File: src/rtl/mig_eval_engine_pkg.sv
// Shared types and sizing for the MIG evaluation engine.
// Operand and gate layouts are sized from the package defaults MIG_NUM_IN / MIG_NUM_GATES.
package mig_eval_pkg;

  function automatic int sel_width(input int n_in, input int n_gates);
    return $clog2(1 + n_in + n_gates);
  endfunction

  localparam int MIG_NUM_IN    = 7;
  localparam int MIG_NUM_GATES = 8;
  localparam int MIG_SEL_W     = sel_width(MIG_NUM_IN, MIG_NUM_GATES);
  localparam int MIG_ADDR_W    = $clog2(MIG_NUM_GATES);
  localparam int MIG_LEN_W     = MIG_ADDR_W + 1;

  typedef enum logic [1:0] {
    IDLE,
    EVAL,
    DONE
  } state_t;

  typedef struct packed {
    logic                 inv;
    logic [MIG_SEL_W-1:0] sel;
  } operand_t;

  typedef struct packed {
    operand_t c;
    operand_t a;
    operand_t b;
  } gate_t;

endpackage

File: src/rtl/mig_eval_engine_if.sv
// Configuration, input-vector and result handshake bundle of the MIG evaluation engine.
interface mig_eval_engine_if;
  import mig_eval_pkg::*;

  logic                  cfg_we;
  logic [MIG_ADDR_W-1:0] cfg_addr;
  gate_t                 cfg_data;
  logic [MIG_LEN_W-1:0]  cfg_len;
  logic                  cfg_out_inv;
  logic                  cfg_ready;

  logic                  in_valid;
  logic                  in_ready;
  logic [MIG_NUM_IN-1:0] in_x;

  logic                  out_valid;
  logic                  out_ready;
  logic                  out_bit;
  logic                  out_last;

  modport master (
    output cfg_we, cfg_addr, cfg_data, cfg_len, cfg_out_inv,
    output in_valid, in_x, out_ready,
    input  cfg_ready, in_ready, out_valid, out_bit, out_last
  );

  modport slave (
    input  cfg_we, cfg_addr, cfg_data, cfg_len, cfg_out_inv,
    input  in_valid, in_x, out_ready,
    output cfg_ready, in_ready, out_valid, out_bit, out_last
  );

endinterface

File: src/rtl/mig_eval_engine_operand_mux.sv
// Resolves one operand selector to a bit from {constant 0, input vector, node registers}.
// Selectors past the last node read 0; the inv flag complements the picked bit.
module mig_operand_mux
  import mig_eval_pkg::*;
#(
  parameter int NUM_IN    = MIG_NUM_IN,
  parameter int NUM_GATES = MIG_NUM_GATES
) (
  input  operand_t              op_i,
  input  logic [NUM_IN-1:0]     x_i,
  input  logic [NUM_GATES-1:0]  node_i,
  output logic                  bit_o
);

  localparam int SRC_N = 1 + NUM_IN + NUM_GATES;

  logic [SRC_N-1:0] src;
  logic             raw;

  assign src = {node_i, x_i, 1'b0};

  always_comb begin
    raw = 1'b0;
    if (int'(op_i.sel) < SRC_N) raw = src[op_i.sel];
    bit_o = raw ^ op_i.inv;
  end

endmodule

File: src/rtl/mig_eval_engine.sv
// Sequential MIG evaluator: one majority node per cycle from a loadable gate program.
// Optional MIG_EVAL_SWEEP_EN adds sweep_start for internal truth-table enumeration.
module mig_eval_engine
  import mig_eval_pkg::*;
(
  input  logic                 clk,
  input  logic                 rst_n,
`ifdef MIG_EVAL_SWEEP_EN
  input  logic                 sweep_start,
`endif
  mig_eval_engine_if.slave     bus
);

  localparam int NUM_IN    = MIG_NUM_IN;
  localparam int NUM_GATES = MIG_NUM_GATES;
  localparam int ADDR_W    = MIG_ADDR_W;
  localparam int LEN_W     = MIG_LEN_W;

  state_t                state_q, state_d;
  logic [ADDR_W-1:0]     gidx_q, gidx_d;
  logic [LEN_W-1:0]      len_q, len_d;
  logic [NUM_IN-1:0]     x_q, x_d;
  logic                  inv_q, inv_d;
  logic [NUM_GATES-1:0]  node_q, node_d;
  logic                  obit_q, obit_d;
`ifdef MIG_EVAL_SWEEP_EN
  logic                  sweep_q, sweep_d;
`endif

  gate_t                 prog_q [NUM_GATES];
  gate_t                 cur;
  logic                  op_a, op_b, op_c, maj;
  logic                  last_gate;

  function automatic logic [LEN_W-1:0] clamp_len(input logic [LEN_W-1:0] l);
    if (l == '0)                          return LEN_W'(1);
    else if (int'(l) > NUM_GATES)         return LEN_W'(NUM_GATES);
    else                                  return l;
  endfunction

  // Program memory carries no reset; writes only land while the engine is idle.
  always_ff @(posedge clk) begin
    if (bus.cfg_we && (state_q == IDLE)) prog_q[bus.cfg_addr] <= bus.cfg_data;
  end

  assign cur = prog_q[gidx_q];

  mig_operand_mux #(.NUM_IN(NUM_IN), .NUM_GATES(NUM_GATES)) u_mux_a (
    .op_i(cur.a), .x_i(x_q), .node_i(node_q), .bit_o(op_a)
  );
  mig_operand_mux #(.NUM_IN(NUM_IN), .NUM_GATES(NUM_GATES)) u_mux_b (
    .op_i(cur.b), .x_i(x_q), .node_i(node_q), .bit_o(op_b)
  );
  mig_operand_mux #(.NUM_IN(NUM_IN), .NUM_GATES(NUM_GATES)) u_mux_c (
    .op_i(cur.c), .x_i(x_q), .node_i(node_q), .bit_o(op_c)
  );

  assign maj       = (op_a & op_b) | (op_a & op_c) | (op_b & op_c);
  assign last_gate = ({1'b0, gidx_q} == (len_q - LEN_W'(1)));

  always_comb begin
    state_d = state_q;
    gidx_d  = gidx_q;
    len_d   = len_q;
    x_d     = x_q;
    inv_d   = inv_q;
    node_d  = node_q;
    obit_d  = obit_q;
`ifdef MIG_EVAL_SWEEP_EN
    sweep_d = sweep_q;
`endif

    unique case (state_q)
      IDLE: begin
        if (bus.in_valid) begin
          state_d = EVAL;
          gidx_d  = '0;
          len_d   = clamp_len(bus.cfg_len);
          x_d     = bus.in_x;
          inv_d   = bus.cfg_out_inv;
          node_d  = '0;
        end
`ifdef MIG_EVAL_SWEEP_EN
        else if (sweep_start) begin
          state_d = EVAL;
          gidx_d  = '0;
          len_d   = clamp_len(bus.cfg_len);
          x_d     = '0;
          inv_d   = bus.cfg_out_inv;
          node_d  = '0;
          sweep_d = 1'b1;
        end
`endif
      end
      EVAL: begin
        node_d[gidx_q] = maj;
        gidx_d         = gidx_q + ADDR_W'(1);
        if (last_gate) begin
          state_d = DONE;
          obit_d  = maj ^ inv_q;
        end
      end
      DONE: begin
        if (bus.out_ready) begin
          state_d = IDLE;
`ifdef MIG_EVAL_SWEEP_EN
          sweep_d = 1'b0;
          // A sweep chains straight into the next vector without revisiting IDLE.
          if (sweep_q && !(&x_q)) begin
            state_d = EVAL;
            sweep_d = 1'b1;
            x_d     = x_q + NUM_IN'(1);
            gidx_d  = '0;
            node_d  = '0;
          end
`endif
        end
      end
      default: state_d = IDLE;
    endcase

    bus.cfg_ready = (state_q == IDLE);
    bus.in_ready  = (state_q == IDLE);
    bus.out_valid = (state_q == DONE);
    bus.out_bit   = obit_q;
`ifdef MIG_EVAL_SWEEP_EN
    bus.out_last  = sweep_q && (&x_q) && (state_q == DONE);
`else
    bus.out_last  = 1'b0;
`endif
  end

  always_ff @(posedge clk or negedge rst_n) begin
    if (!rst_n) begin
      state_q <= IDLE;
      gidx_q  <= '0;
      len_q   <= LEN_W'(1);
      x_q     <= '0;
      inv_q   <= 1'b0;
      node_q  <= '0;
      obit_q  <= 1'b0;
`ifdef MIG_EVAL_SWEEP_EN
      sweep_q <= 1'b0;
`endif
    end else begin
      state_q <= state_d;
      gidx_q  <= gidx_d;
      len_q   <= len_d;
      x_q     <= x_d;
      inv_q   <= inv_d;
      node_q  <= node_d;
      obit_q  <= obit_d;
`ifdef MIG_EVAL_SWEEP_EN
      sweep_q <= sweep_d;
`endif
    end
  end

endmodule

File: src/flat_wrapper.sv
// flat-port wrapper written by rule: the top's interface ports become plain ports
module mig_eval_engine_flat import mig_eval_pkg::*;
  (clk, rst_n, bus_cfg_we, bus_cfg_addr, bus_cfg_data, bus_cfg_len, bus_cfg_out_inv, bus_in_valid, bus_in_x, bus_out_ready, bus_cfg_ready, bus_in_ready, bus_out_valid, bus_out_bit, bus_out_last);
  mig_eval_engine_if bus_i ();
  input  logic clk;
  input  logic rst_n;
  input wire logic [$bits(bus_i.cfg_we)-1:0] bus_cfg_we;
  input wire logic [$bits(bus_i.cfg_addr)-1:0] bus_cfg_addr;
  input wire logic [$bits(bus_i.cfg_data)-1:0] bus_cfg_data;
  input wire logic [$bits(bus_i.cfg_len)-1:0] bus_cfg_len;
  input wire logic [$bits(bus_i.cfg_out_inv)-1:0] bus_cfg_out_inv;
  input wire logic [$bits(bus_i.in_valid)-1:0] bus_in_valid;
  input wire logic [$bits(bus_i.in_x)-1:0] bus_in_x;
  input wire logic [$bits(bus_i.out_ready)-1:0] bus_out_ready;
  output wire logic [$bits(bus_i.cfg_ready)-1:0] bus_cfg_ready;
  output wire logic [$bits(bus_i.in_ready)-1:0] bus_in_ready;
  output wire logic [$bits(bus_i.out_valid)-1:0] bus_out_valid;
  output wire logic [$bits(bus_i.out_bit)-1:0] bus_out_bit;
  output wire logic [$bits(bus_i.out_last)-1:0] bus_out_last;
  assign bus_i.cfg_we = bus_cfg_we;
  assign bus_i.cfg_addr = bus_cfg_addr;
  assign bus_i.cfg_data = bus_cfg_data;
  assign bus_i.cfg_len = bus_cfg_len;
  assign bus_i.cfg_out_inv = bus_cfg_out_inv;
  assign bus_i.in_valid = bus_in_valid;
  assign bus_i.in_x = bus_in_x;
  assign bus_i.out_ready = bus_out_ready;
  assign bus_cfg_ready = bus_i.cfg_ready;
  assign bus_in_ready = bus_i.in_ready;
  assign bus_out_valid = bus_i.out_valid;
  assign bus_out_bit = bus_i.out_bit;
  assign bus_out_last = bus_i.out_last;
  mig_eval_engine u_core (.clk(clk), .rst_n(rst_n), .bus(bus_i));
endmodule
File: config.mk
export PLATFORM = asap7
export DESIGN_NAME = mig_eval_engine_flat
export DESIGN_NICKNAME = d
export VERILOG_FILES = /design/src/rtl/mig_eval_engine_pkg.sv /design/src/rtl/mig_eval_engine_if.sv /design/src/rtl/mig_eval_engine_operand_mux.sv /design/src/rtl/mig_eval_engine.sv /design/src/flat_wrapper.sv
export SDC_FILE = /design/constraint.sdc
export NUM_CORES = 1
export LEC_CHECK = 0
export BUFFER_PORTS_ARGS = -buffer_cell BUFx2_ASAP7_75t_R
export CAP_MARGIN = 10
export CORE_AREA = 1 1 20.7 20.9
export CORNER = WC
export CTS_CLUSTER_DIAMETER = 20
export CTS_CLUSTER_SIZE = 28
export DETAILED_ROUTE_END_ITERATION = 10
export DIE_AREA = 0 0 21.7 21.9
export PLACE_DENSITY = 0.45
export SLEW_MARGIN = 20
export SYNTH_ARGS = -nofsm -noshare
export SYNTH_HDL_FRONTEND = slang
export SYNTH_SLANG_ARGS = --single-unit
File: constraint.sdc
# times in ps, capacitances in fF
create_clock -name clk -period 1120 [get_ports clk]
set_input_delay 56 -clock clk [delete_from_list [all_inputs] [get_ports clk]]
set_output_delay 56 -clock clk [all_outputs]
set_load 10 [all_outputs]
# --- Word-level counts from Yosys, hierarchy flattened ---
# Memories as Yosys holds them, arrays and structs flattened.
# Cells that the tools add are included.
totals:
  ff_bits: 26
  latchBits: 0
  mem_bits_rw: 120
  rom_bits: 0
  in_bits: 35
  output_inout_bits: 5
  word_cells: 61
  mem_count: 1
classes:
  addsub: 2
  n_mul: 0
  n_div: 0
  magnitude_cmp: 6
  n_eq_ne: 6
  shift: 0
  mux: 21
  bitwise: 9
  reduce_logical: 9
memory_table:
  columns: ["name", "words", "word_bits", "read_ports", "rd_clocked_by_memory_dff", "write_ports", "line_no", "source"]
  rows:
  - ["u_core.prog_q", 8, 15, 1, 0, 1, "mig_eval_engine.sv:30", "gate_t prog_q [NUM_GATES];"]
op_table:
  columns: ["op", "n"]
  rows:
  - ["case mux 8 bit (2 select lines)", 1]
  - ["less-than comparator 4 x 5 -> 1 bit (second input constant)", 3]
  - ["binary-select mux 1 bit (select 4 bit)", 3]
  - ["bitwise mux 8 bit", 1]
  - ["2-to-1 mux 4 bit", 2]
  - ["2-to-1 mux 8 bit", 1]
  - ["2-to-1 mux 1 bit", 6]
  - ["2-to-1 mux 2 bit", 3]
  - ["case mux 2 bit (3 select lines)", 1]
  - ["case mux 3 bit (2 select lines)", 1]
  - ["AND reduction 2 bit", 3]
  - ["equality test 3 x 4 -> 1 bit", 1]
  - ["greater-than comparator 4 bit (second input constant)", 1]
  - ["zero test 4 bit", 1]
  - ["less-than comparator 3 x 4 -> 1 bit (second input constant)", 1]
  - ["!= test 2 bit (second input constant)", 2]
  - ["subtractor 4 x 1 -> 4 bit (second input constant)", 1]
  - ["bitwise XOR 1 bit", 4]
  - ["adder 3 x 1 -> 3 bit (second input constant)", 1]
  - ["bitwise AND 1 bit", 3]
  - ["demux 1 bit (select 3 bit)", 1]
  - [">= comparator 3 x 1 -> 1 bit (second input constant)", 1]
  - ["2-to-1 mux 3 bit", 1]
  - ["AND reduction 3 bit", 1]
  - ["other kinds (7)", 9]

# --- Logic depth before layout (Yosys ltp) ---
# Gate-level depths: netlist (run 1).
# An unclocked memory read counts as a cell.
depth:
  word_depth: 9
  ltp_mapped: 14
  ltp_nobuf: 10

# --- Hierarchy ---
# From an unflattened synthesis (run 1), not the netlist that was laid out.
unflattened:
  cells_unflattened: 898
  area_unflattened_um2: 111.829
by_module_without_submodules:
  columns: ["module", "n_inst", "cells_per_inst", "area_each_um2", "seq_area_each_um2"]
  rows:
  - ["mig_eval_engine", 1, 784, 101.069, 44.848]
  - ["mig_operand_mux", 3, 38, 3.587, 0.000]

# --- Worst setup path after synthesis (run 1) ---
# Ideal clock, no wire load.
synth_timing:
  kind: "flip-flop to flip-flop"
  from: "register u_core.gidx_q[1]"
  to: "register u_core.obit_q, in the netlist u_core.bus.out_bit"
  setup_ps: 34.5
  t_arrival_ps: 652.3
  required_ps: 1085.5
  slack_ps: 433.2
  stages_incl_launch_ff: 12
  n_path_buf: 2
  synth_period_minus_slack_ps: 686.8
  cell_sequence: "DFFASRHQNx1 > BUFx6f > BUFx3 > OA211x2 > OR3x2 > OA211x2 > AO33x2 > OA31x2 > OR4x1 > AO32x1 > NAND3x1 > AO31x2"
synth_via:
  elab_chain_cells: 8
  word_cells_on_any_way: 18
  cone_classes: "eq/ne: 1; mux: 6; bitwise: 9; reduce/logical: 1; memory: 1"
synth_lines:
  columns: ["element", "line_no", "source"]
  rows:
  - ["from (decl)", "mig_eval_engine.sv:20", "logic [ADDR_W-1:0] gidx_q, gidx_d;"]
  - ["from (signal assigned)", "mig_eval_engine.sv:147", "gidx_q <= gidx_d;"]
  - ["memory read (8 x 15 bit)", null, null]
  - ["binary-select mux 1 bit (select 4 bit)", "mig_eval_engine_operand_mux.sv:24", "if (int'(op_i.sel) < SRC_N) raw = src[op_i.sel];"]
  - ["2-to-1 mux 1 bit (implied by the code)", "mig_eval_engine_operand_mux.sv:24", null]
  - ["bitwise XOR 1 bit", "mig_eval_engine_operand_mux.sv:25", "bit_o = raw ^ op_i.inv;"]
  - ["bitwise AND 1 bit", "mig_eval_engine.sv:58", "assign maj = (op_a & op_b) | (op_a & op_c) | (op_b & op_c);"]
  - ["bitwise OR 1 bit (2 in series)", "mig_eval_engine.sv:58", null]
  - ["bitwise XOR 1 bit", "mig_eval_engine.sv:100", "obit_d = maj ^ inv_q;"]
  - ["to (signal assigned)", "mig_eval_engine.sv:152", "obit_q <= obit_d;"]
  - ["to (decl)", "mig_eval_engine.sv:25", "logic obit_q, obit_d;"]
# Several ways; a longest one is shown, not always the timed one. The select of a mux whose other input is x is not followed.
# A chain may end at the register's enable or synchronous reset.

# --- Final worst setup path (run 1) ---
# Same ends and word-level chain as after synthesis.

==> results.json, run 1 <==
{
  "yosysSeqAreaShare": 0.390,
  "hold_end": "u_core.prog_q[3][7]",
  "reg2reg_slack_ps": 264,
  "yosys_warnings": 1,
  "cts.sinks": 146,
  "pin_count": 40,
  "die-area_sq_um": 475,
  "antenna_cells": 0,
  "ys_ff_latch": 146,
  "finalWorstSetupSlack_ps": 264,
  "layout_min_cycle_time_ps": 856,
  "grt_pass1_wl_microns": 4270,
  "dr.pass1.iters": 4,
  "synth_top_area_share": 0.304,
  "fillCellCount": 1877,
  "overflow": 0,
  "cts_root_buf": "BUFx4",
  "total_leakage_power_nw": 1450,
  "crit_fanout": 28,
  "post_cts_resized": 0,
  "avgSynthCellArea_sq_um": 0.128,
  "combPwrFrac": 0.531,
  "area_delta_synth_final_pct": 14.9,
  "layout-drive-gt1-share": 0.314,
  "switching_power_w": 0.000332,
  "drt-total-wl_microns": 2830,
  "ant_nets": 0,
  "vias": 8298,
  "cts_max_level": 4,
  "skew_ps": 8.84,
  "start_kind": "flop",
  "path_clk_slew_ps": 25,
  "maxSlewHeadroom": 0.251,
  "cellPowerDensity_nw_per_um2": 6790,
  "tightest_slew_ps": 240,
  "p_clk_frac": 0.153,
  "hold_path.class": "in2reg",
  "tns_ps": 0,
  "ys_async_sr_fraction": 0.178,
  "layout_common_cells": "142 x AO21x1, 120 x DFFHQNx1, 104 x BUFx2, 103 x NOR2x1, 74 x NAND2x1",
  "gp_congestion": 0.559,
  "seq_area_sq_um": 44.8,
  "synth_top_area_cell": "DFFHQNx1",
  "clockBufferDepth": 2,
  "die_w_microns": 21.7,
  "sw_frac_of_total": 0.370,
  "cts_made_buffers": 17,
  "worstReg2RegStart": "u_core.gidx_q[1]",
  "initial_utilization": 0.297,
  "synth.distinct_cells": 46,
  "required_ps": 1214,
  "synth_area_leaders": "DFFHQNx1 30%, AO21x1 11%, DFFASRHQNx1 8.6%",
  "ff2ff_path_depth": 11,
  "synth_cells": 901,
  "hold_path_depth": 3,
  "rsz0062_at_grt": "false",
  "grt_pass1_vias": 7462,
  "die_h_microns": 21.9,
  "hold_viol_final": 0,
  "multi_input_area_sq_um": 62.4,
  "final_common_cell": "AO21x1",
  "synth_area_sq_um": 115,
  "drt_iter0_drc": 168,
  "io_buffers": 38,
  "max-cap-violations": 0,
  "p_int_w": 0.000564,
  "fin_crit_sh": 0.764,
  "dp_hpwl_microns": 1890,
  "finalSetupViolCount": 0,
  "post_drt_via_cell_ratio": 7.17,
  "final_nets": 1033,
  "min_from": "bus_cfg_data[7]",
  "cts_tree": "built",
  "dp_worst_setup_slack_ps": 279,
  "irDropWorstVdd_uv": 1690,
  "grt_max_degree": 47,
  "slew_viol_final": 0,
  "seq_power_share": 0.316,
  "wl_per_cell_microns": 2.45,
  "drc_errors": 0,
  "synth_ff_type": "DFFHQNx1",
  "criticalPathCategory": "reg2reg",
  "fmax_mhz": 1170,
  "outcome": "completed",
  "critPathCaptureType": "flop",
  "coreArea_sq_um": 387,
  "cp.arrival_ps": 950,
  "clock_latency_ps": 128,
  "r2r-end": "u_core.bus.out_bit",
  "track_usage": 0.0724,
  "rows": 73
}
==> per-stage QoR <==
step                      total power (W)  hold slack, ps  cell area (sq um)  std cells   util
after floorplan                  0.000711            13.2                116        926      -
after global placement           0.000761            96.6                119       1061  0.308
after detailed placement         0.000761            96.2                119       1061  0.308
after CTS                        0.000901        0.000236                130       1139  0.335
after global routing             0.000935           0.107                132       1157  0.341
final                            0.000898            7.70                132       1157  0.341
==> logic make-up (layout without fill, tap and decap cells) <==
kind of cell,Yosys count,in the layout,share of synthesized area
AOI/OAI and AO/OA,300,300,0.280
xor gates and xnor gates,2,2,0.00279
buffers and inverters,127,212,0.0673
DFF,146,146,0.390
other,2,27,0.000760
and+or+nand+nor,324,324,0.260
==> power by group through the flow <==
stage                     Clock [W]  Combinational (W)  Sequential (W)
after floorplan                   0           0.000432        0.000279
after global placement            0           0.000472        0.000289
after detailed placement          0           0.000473        0.000288
after CTS                  0.000140           0.000477        0.000284
after global routing       0.000143           0.000503        0.000288
final                      0.000137           0.000477        0.000284
==> final cells by class <==
| cell class | count | share of cell area |
|---|---|---|
| sequential | 146 | 0.339 |
| inverter | 65 | 0.0217 |
| timing repair buffer | 115 | 0.0726 |
| clock buffer | 24 | 0.0410 |
| clock inverter | 8 | 0.0126 |
| multi-input combinational | 626 | 0.472 |
| tie | 27 | 0.00893 |
| tap | 146 | 0.0322 |
==> critical path: stages (launching register included) <==
cell and delay, ps:
DFFASRHQNx1 143, BUFx2 122, NAND2x1 30, OA211x2 63
OR3x1 70, OA211x2 78, AO33x2 63, OA31x2 38
OR4x1 64, AO32x1 73, NAND3x1 37, AO31x2 34
==> cells in the mapped netlist (2+ instances only) <==
cell,n
AND2x2,42
AND3x1,30
AND4x1,10
AND5x1,3
AO211x2,5
AO21x1,142
AO221x1,8
AO22x1,3
AO32x1,5
AO33x2,3
AOI211x1,2
AOI21x1,4
AOI221x1,2
AOI22x1,6
BUFx2,55
BUFx3,4
DFFASRHQNx1,26
DFFHQNx1,120
INVx1,64
NAND2x1,74
NAND3x1,7
NOR2x1,103
NOR3x1,7
OA211x2,38
OA21x2,55
OA22x2,3
OA31x2,3
OA33x2,4
OAI21x1,11
OAI22x1,3
OR2x2,7
OR3x1,28
OR4x1,10
XNOR2x2,2
==> layer usage <==
| layer | global-route usage | up-vias | wire length, microns |
|---|---|---|---|
| M1 | - | 3292 | - |
| M2 | 0.185 | 4706 | 1360 |
| M3 | 0.137 | 269 | 1290 |
| M4 | 0.0179 | 31 | 137 |
| M5 | 0.0131 | 0 | 34 |
| M6 | 0 | 0 | 0 |
| M7 | 0 | - | 0 |
==> state kept, by name, summed over array words and instances (netlist names) <==
name / flops
u_core.bus.out_bit: 1
u_core.gidx_q: 3
u_core.inv_q: 1
u_core.len_q: 4
u_core.node_q: 8
u_core.prog_q: 120
u_core.state_q: 2
u_core.x_q: 7
==> what timing repair did <==
action,4_1_cts,5_1_grt
setup endpoints to repair,0,0
hold buffers,46,8
setup buffers,0,0
endpoints found under the hold margin,161,32
==> worst max path at each step <==
stage / end / startpoint / depth (start not counted)
floorplan: u_core.bus.out_bit / u_core.gidx_q[1] / 11
finish: u_core.bus.out_bit / u_core.gidx_q[1] / 11
global route: u_core.bus.out_bit / u_core.gidx_q[1] / 11
global placement: u_core.bus.out_bit / u_core.gidx_q[1] / 11
detailed placement: u_core.bus.out_bit / u_core.gidx_q[1] / 11
CTS: u_core.bus.out_bit / u_core.gidx_q[1] / 11
Power figures use the tool's default switching activity.
==> run 2: changes to the inputs <==
ABC_AREA = 1   (was not set)
CORE_AREA = 1 1 22.4 22.6   (was 1 1 20.7 20.9)
DIE_AREA = 0 0 23.4 23.6   (was 0 0 21.7 21.9)
PLACE_DENSITY = 0.44   (was 0.45)
clock period = 858 ps   (was 1120 ps; I/O delays follow)
==> results.json, run 2 <==
{
  "finalWorstSetupSlack_ps": 91.6,
  "drt-total-wl_microns": 3260,
  "cts_root_buf": "BUFx8",
  "vias": 9355,
  "maxSlewHeadroom": 0.414,
  "cts_tree": "built",
  "cts.sinks": 146,
  "fin_crit_sh": 0.893,
  "synth_ff_type": "DFFHQNx1",
  "skew_ps": 10.7,
  "drt_iter0_drc": 170,
  "io_buffers": 38,
  "yosysSeqAreaShare": 0.332,
  "clock_latency_ps": 115,
  "post_cts_resized": 0,
  "die_w_microns": 23.4,
  "fmax_mhz": 1300,
  "grt_pass1_vias": 8638,
  "synth_cells": 1091,
  "criticalPathCategory": "reg2reg",
  "final_nets": 1231,
  "start_kind": "flop",
  "dp_worst_setup_slack_ps": 97.8,
  "cpPeakStageDelay_ps": 98,
  "grt_pass1_wl_microns": 4960,
  "track_usage": 0.0728,
  "pin_count": 40,
  "die_h_microns": 23.6,
  "tns_ps": 0,
  "max-cap-violations": 0,
  "crit_chain": "BUFx6f -> BUFx5 -> NOR2x1 -> INVx1 -> AOI21x1 -> OAI21x1 -> NAND2x1 -> NAND2x1 -> AO21x1 -> NAND2x1 -> AOI21x1 -> OAI21x1 -> NAND2x1 -> OAI21x1 -> NAND2x2 -> OAI22x1",
  "ant_nets": 0,
  "tightest_slew_ps": 187,
  "hold_slack_ps": 3.80,
  "rows": 79,
  "slew_viol_final": 0,
  "hold_viol_final": 0,
  "cts_max_level": 4,
  "crit_cells": 16,
  "final_common_cell": "NOR2x1",
  "layout-drive-gt1-share": 0.173,
  "avgSynthCellArea_sq_um": 0.124,
  "post_drt_via_cell_ratio": 6.85,
  "coreArea_sq_um": 455,
  "clockBufferDepth": 2,
  "yosys_warnings": 1,
  "layout_common_cells": "207 x NOR2x1, 158 x AO21x1, 120 x DFFHQNx1, 114 x AOI21x1, 113 x OAI21x1",
  "hold_path.class": "in2reg",
  "path_clk_slew_ps": 18,
  "synth.distinct_cells": 37,
  "ys_ff_latch": 146,
  "synth_area_sq_um": 135,
  "antenna_cells": 0,
  "largest_register": "u_core.prog_q",
  "die-area_sq_um": 552,
  "layout_min_cycle_time_ps": 766,
  "drc_errors": 0,
  "synthTopCellsByCount": "207 x NOR2x1, 158 x AO21x1, 120 x DFFHQNx1",
  "cts_made_buffers": 17,
  "outcome": "completed",
  "critPathSlowestCell": "DFFASRHQNx1",
  "grt_max_degree": 46,
  "hold_path_depth": 3,
  "synth.most_common_cell": "NOR2x1",
  "worst-path-buf-inv": 3,
  "largest_reg_flops": 120,
  "finalSetupViolCount": 0,
  "path_delay_family": "simple AND/OR/NAND/NOR gates",
  "critPathCaptureType": "flop",
  "wl_per_cell_microns": 2.39,
  "crit_top_cell": "NAND2x1",
  "synth_area_leaders": "DFFHQNx1 26%, NOR2x1 13%, AO21x1 10%",
  "rsz0062_at_grt": "false",
  "gp_congestion": 0.562,
  "area_delta_synth_final_pct": 12.5,
  "postCtsSetupRepairBufs": 0,
  "crit_fanout": 28,
  "overflow": 0,
  "dr.pass1.iters": 3,
  "ys_async_sr_fraction": 0.178,
  "ff2ff_path_depth": 16,
  "dp_hpwl_microns": 2360,
  "cp.arrival_ps": 842,
  "synth_top_area_cell": "DFFHQNx1",
  "initial_utilization": 0.297,
  "synth_top_area_share": 0.259,
  "required_ps": 933,
  "reg_top3": "u_core.prog_q: 120 flops, u_core.node_q: 8 flops, u_core.x_q: 7 flops"
}
run 2: logic make-up (layout without fill, tap and decap cells):
kind of cell | count (synthesis) | after routing | share of synthesized area
AO/OA/AOI/OAI | 422 | 422 | 0.332
XOR/XNOR | 2 | 2 | 0.00238
buffers and inverters | 172 | 263 | 0.0850
flip-flops | 146 | 146 | 0.332
other | 2 | 27 | 0.000648
AND/OR/NAND/NOR | 347 | 347 | 0.248
run 2: metal layers:
metal	vias up	GRT usage	wire, microns
M2	5255	0.184	1570
M7	-	0	0
M6	0	0	0
M1	3796	-	-
M3	254	0.140	1510
M5	0	0.0179	64
M4	50	0.0134	107
run 2: worst reg2reg max path, stage by stage (launching register included):
cell and delay, ps:
DFFASRHQNx1 98, BUFx6f 56, BUFx5 96, NOR2x1 34, INVx1 20, AOI21x1 20
OAI21x1 48, NAND2x1 84, NAND2x1 35, AO21x1 42, NAND2x1 20, AOI21x1 26
OAI21x1 28, NAND2x1 23, OAI21x1 24, NAND2x2 41, OAI22x1 29
run 2: what timing repair did:
action / in CTS / in global routing
hold endpoints to repair: 162 / 18
endpoints found under the setup margin: 0 / 0
hold buffers: 54 / 4
run 2: final cells by class:
class,count,area [sq um]
clock buffers,26,6.77
clock inverters,4,0.627
fillers,2238,303
inverters,106,4.88
multi-input cells,771,78.6
flip-flops and latches,146,44.8
well taps,158,4.61
tie cells,27,1.18
repair buffers,127,10.4
run 2: per-stage QoR:
step / cell area [sq um] / cells / util
after floorplan: 136 / 1116 / -
after global placement: 139 / 1265 / 0.305
after detailed placement: 139 / 1267 / 0.305
after CTS: 150 / 1351 / 0.330
after global routing: 152 / 1365 / 0.334
final: 152 / 1365 / 0.334
run 2: path summary, 6_finish.rpt:
kind / startpoint / endpoint / slack (ps)
worst max-delay path: u_core.gidx_q[0] / u_core.node_q[6] / 92
worst min-delay path: bus_cfg_data[11] / u_core.prog_q[2][11] / 4
worst max register to register: u_core.gidx_q[0] / u_core.node_q[6] / 92
worst min register to register: u_core.prog_q[1][13] / u_core.prog_q[1][13] / 106
max in group asynchronous: rst_n / u_core.gidx_q[1] / 730
min in group asynchronous: rst_n / u_core.len_q[0] / 21
Power of run 2 is left out: the tool's default activity adds up to more than one toggle a clock period on the data nets, which glitch-free logic cannot reach.
==> run 3: changes to the inputs <==
CORE_AREA = 1 1 21.5 21.7   (was 1 1 22.4 22.6)
DIE_AREA = 0 0 22.5 22.7   (was 0 0 23.4 23.6)
PLACE_DENSITY = 0.45   (was 0.44)
RECOVER_POWER = 50   (was not set)
SKIP_LAST_GASP = 1   (was not set)
SYNTH_HIERARCHICAL = 1   (was not set)
SYNTH_MINIMUM_KEEP_SIZE = 0   (was not set)
==> results.json, run 3 <==
{
  "outcome": "complete, but fails checks",
  "violations": "slew limit",
  "start_kind": "flop",
  "cts_root_buf": "BUFx4",
  "die_w_microns": 22.5,
  "initial_utilization": 0.297,
  "grt_max_degree": 34,
  "largest_reg_flops": 120,
  "synth_ff_type": "DFFHQNx1",
  "irDropWorstVdd_uv": 2030,
  "synth_top_area_share": 0.281,
  "drt_iter0_drc": 109,
  "synth-adder-area-share": 0.00105,
  "dr.pass1.iters": 5,
  "path_clk_slew_ps": 23,
  "required_ps": 950,
  "reg_top3": "u_core/prog_q: 120 flops, u_core/node_q: 8 flops, u_core/x_q: 7 flops",
  "cp.arrival_ps": 901,
  "die_h_microns": 22.7,
  "hold_viol_final": 0,
  "max-cap-violations": 0,
  "synth_compound_area_frac": 0.309,
  "crit_chain": "NOR2x1 -> BUFx2 -> AO221x1 -> OA22x2 -> INVx2 -> AOI21x1 -> AOI21x1 -> NAND2x1 -> AOI21x1 -> OAI21x1 -> NAND2x2 -> MAJx2 -> XOR2x2 -> OAI21x1",
  "total_leakage_power_nw": 1360,
  "ys_async_sr_fraction": 0.178,
  "layout-drive-gt1-share": 0.217,
  "synthSimpleGateAreaFrac": 0.191,
  "io_buffers": 38,
  "yosysSeqAreaShare": 0.360,
  "rows": 76,
  "p_int_w": 0.000650,
  "synth_cells": 929,
  "cpPeakStageDelay_ps": 137,
  "slew_viol_final": 240,
  "cts_tree": "built",
  "track_usage": 0.0632,
  "crit_fanout": 15,
  "dp_hpwl_microns": 1740,
  "gp_congestion": 0.532,
  "clockBufferDepth": 2,
  "stdcell_count": 1184,
  "post_drt_via_cell_ratio": 6.50,
  "ant_nets": 0,
  "fmax_mhz": 1240,
  "synth_comb_area_leader": "compound AO/OA/AOI/OAI gates",
  "synthTopCellsByCount": "161 x OAI21x1, 153 x NAND2x1, 120 x DFFHQNx1",
  "tns_ps": 0,
  "placed_cells": 1079,
  "grt_pass1_wl_microns": 3980,
  "layout_min_cycle_time_ps": 809,
  "criticalPathCategory": "reg2reg",
  "yosys_warnings": 36,
  "die-area_sq_um": 511,
  "critPathCaptureType": "flop",
  "p_clk_frac": 0.162,
  "cts_made_buffers": 17,
  "largest_register": "u_core/prog_q",
  "seq_power_share": 0.330,
  "final_nets": 1054,
  "antenna_cells": 0,
  "coreArea_sq_um": 420,
  "crit_top_cell": "AOI21x1",
  "synth.most_common_cell": "OAI21x1",
  "combPwrFrac": 0.508,
  "sw_frac_of_total": 0.418,
  "skew_ps": 8.00,
  "grt_pass1_vias": 7355,
  "synth_xor_area_frac": 0.00257,
  "maxSlewHeadroom": -0.679,
  "utilization": 0.317,
  "area_delta_synth_final_pct": 6.88,
  "finalSetupViolCount": 0,
  "layout_common_cells": "161 x OAI21x1, 153 x NAND2x1, 122 x BUFx2, 120 x DFFHQNx1, 113 x INVx1",
  "synth_area_leaders": "DFFHQNx1 28%, OAI21x1 15%, NAND2x1 11%",
  "finalWorstSetupSlack_ps": 49.1,
  "post_cts_resized": 0,
  "synth_top_area_cell": "DFFHQNx1",
  "dp_worst_setup_slack_ps": 46.2,
  "clock_latency_ps": 127,
  "wl_per_cell_microns": 2.13,
  "switching_power_w": 0.000467,
  "critPathSlowestCell": "DFFASRHQNx1",
  "drt-total-wl_microns": 2530,
  "final_common_cell": "OAI21x1",
  "ys_ff_latch": 146,
  "synth.distinct_cells": 37,
  "rsz0062_at_grt": "false",
  "synth_area_sq_um": 125,
  "cellPowerDensity_nw_per_um2": 8390,
  "cts.sinks": 146,
  "hold_path.class": "in2reg",
  "overflow": 0,
  "cts_max_level": 4,
  "fin_crit_sh": 0.943,
  "pin_count": 40,
  "drc_errors": 0,
  "vias": 7691,
  "avgSynthCellArea_sq_um": 0.134,
  "tightest_slew_ps": 537
}
## run 3: layer usage
metal / wire [microns] / vias to the layer above / track usage
M2: 1140 / 4293 / 0.147
M5: 47 / 0 / 0.0147
M4: 80 / 43 / 0.0155
M3: 1260 / 171 / 0.129
M6: 0 / 0 / 0
M7: 0 / - / 0
M1: - / 3184 / -
## run 3: critical path: cells and delay by family, from the launching register on
| family | cells | cell delay [ps] |
|---|---|---|
| AOI/OAI and AO/OA | 7 | 234 |
| xor gates and xnor gates | 1 | 50 |
| adders and majority gates | 1 | 60 |
| buffers and inverters | 2 | 124 |
| DFF | 1 | 137 |
| and+or+nand+nor | 3 | 158 |
## run 3: cells by family after synthesis
| group | Yosys count |
|---|---|
| compound gates | 329 |
| xor+xnor | 2 |
| fa+ha+maj | 1 |
| buf+inv | 204 |
| flops | 146 |
| other cells | 2 |
| simple gates | 245 |
## run 3: final cells by class
type | instances | area [sq um]
Clock buffer | 26 | 5.80
Timing Repair Buffer | 122 | 8.91
Clock inverter | 6 | 0.554
Inverter | 128 | 5.96
Tie cell | 27 | 1.18
Multi-Input combinational cell | 577 | 61.6
Fill cell | 2037 | 287
Sequential cell | 146 | 44.8
Tap cell | 152 | 4.43
## run 3: through the flow
| stage | area [sq um] | hold WS [ps] | power (W) |
|---|---|---|---|
| 3_5_place_dp | 123 | 75.7 | 0.000940 |
| 3_3_place_gp | 123 | 75.1 | 0.000939 |
| 2_1_floorplan | 126 | 0.0576 | 0.000905 |
| 5_1_grt | 133 | 0.426 | 0.00117 |
| 4_1_cts | 134 | 0.219 | 0.00113 |
| 6_report | 133 | 6.79 | 0.00112 |
## run 3: worst paths after layout
check                                      end  depth (start not counted)  slack, ps                 from
hold reg to reg            u_core/prog_q[4][9]                          1         75  u_core/prog_q[4][9]
max in group asynchronous      u_core/len_q[0]                          4        740                rst_n
setup reg to reg            u_core/bus.out_bit                         14         49     u_core/gidx_q[0]
min in group asynchronous        u_core/x_q[1]                          4         15                rst_n
setup / recovery            u_core/bus.out_bit                         14         49     u_core/gidx_q[0]
hold / removal             u_core/prog_q[6][8]                          4          7      bus_cfg_data[8]
## run 3: what timing repair did
action                     4_1_cts  5_1_grt
hold buffers                    67        6
setup buffers                    0        0
hold endpoints to repair       159       16
setup endpoints to repair        0        0
## run 3: power groups by stage
| stage | sequential [W] | clock [W] | combinational (W) |
|---|---|---|---|
| finish | 0.000369 | 0.000181 | 0.000568 |
| global route | 0.000376 | 0.000189 | 0.000608 |
| global placement | 0.000376 | 0 | 0.000563 |
| floorplan | 0.000366 | 0 | 0.000540 |
| detailed placement | 0.000376 | 0 | 0.000564 |
| CTS | 0.000370 | 0.000184 | 0.000575 |
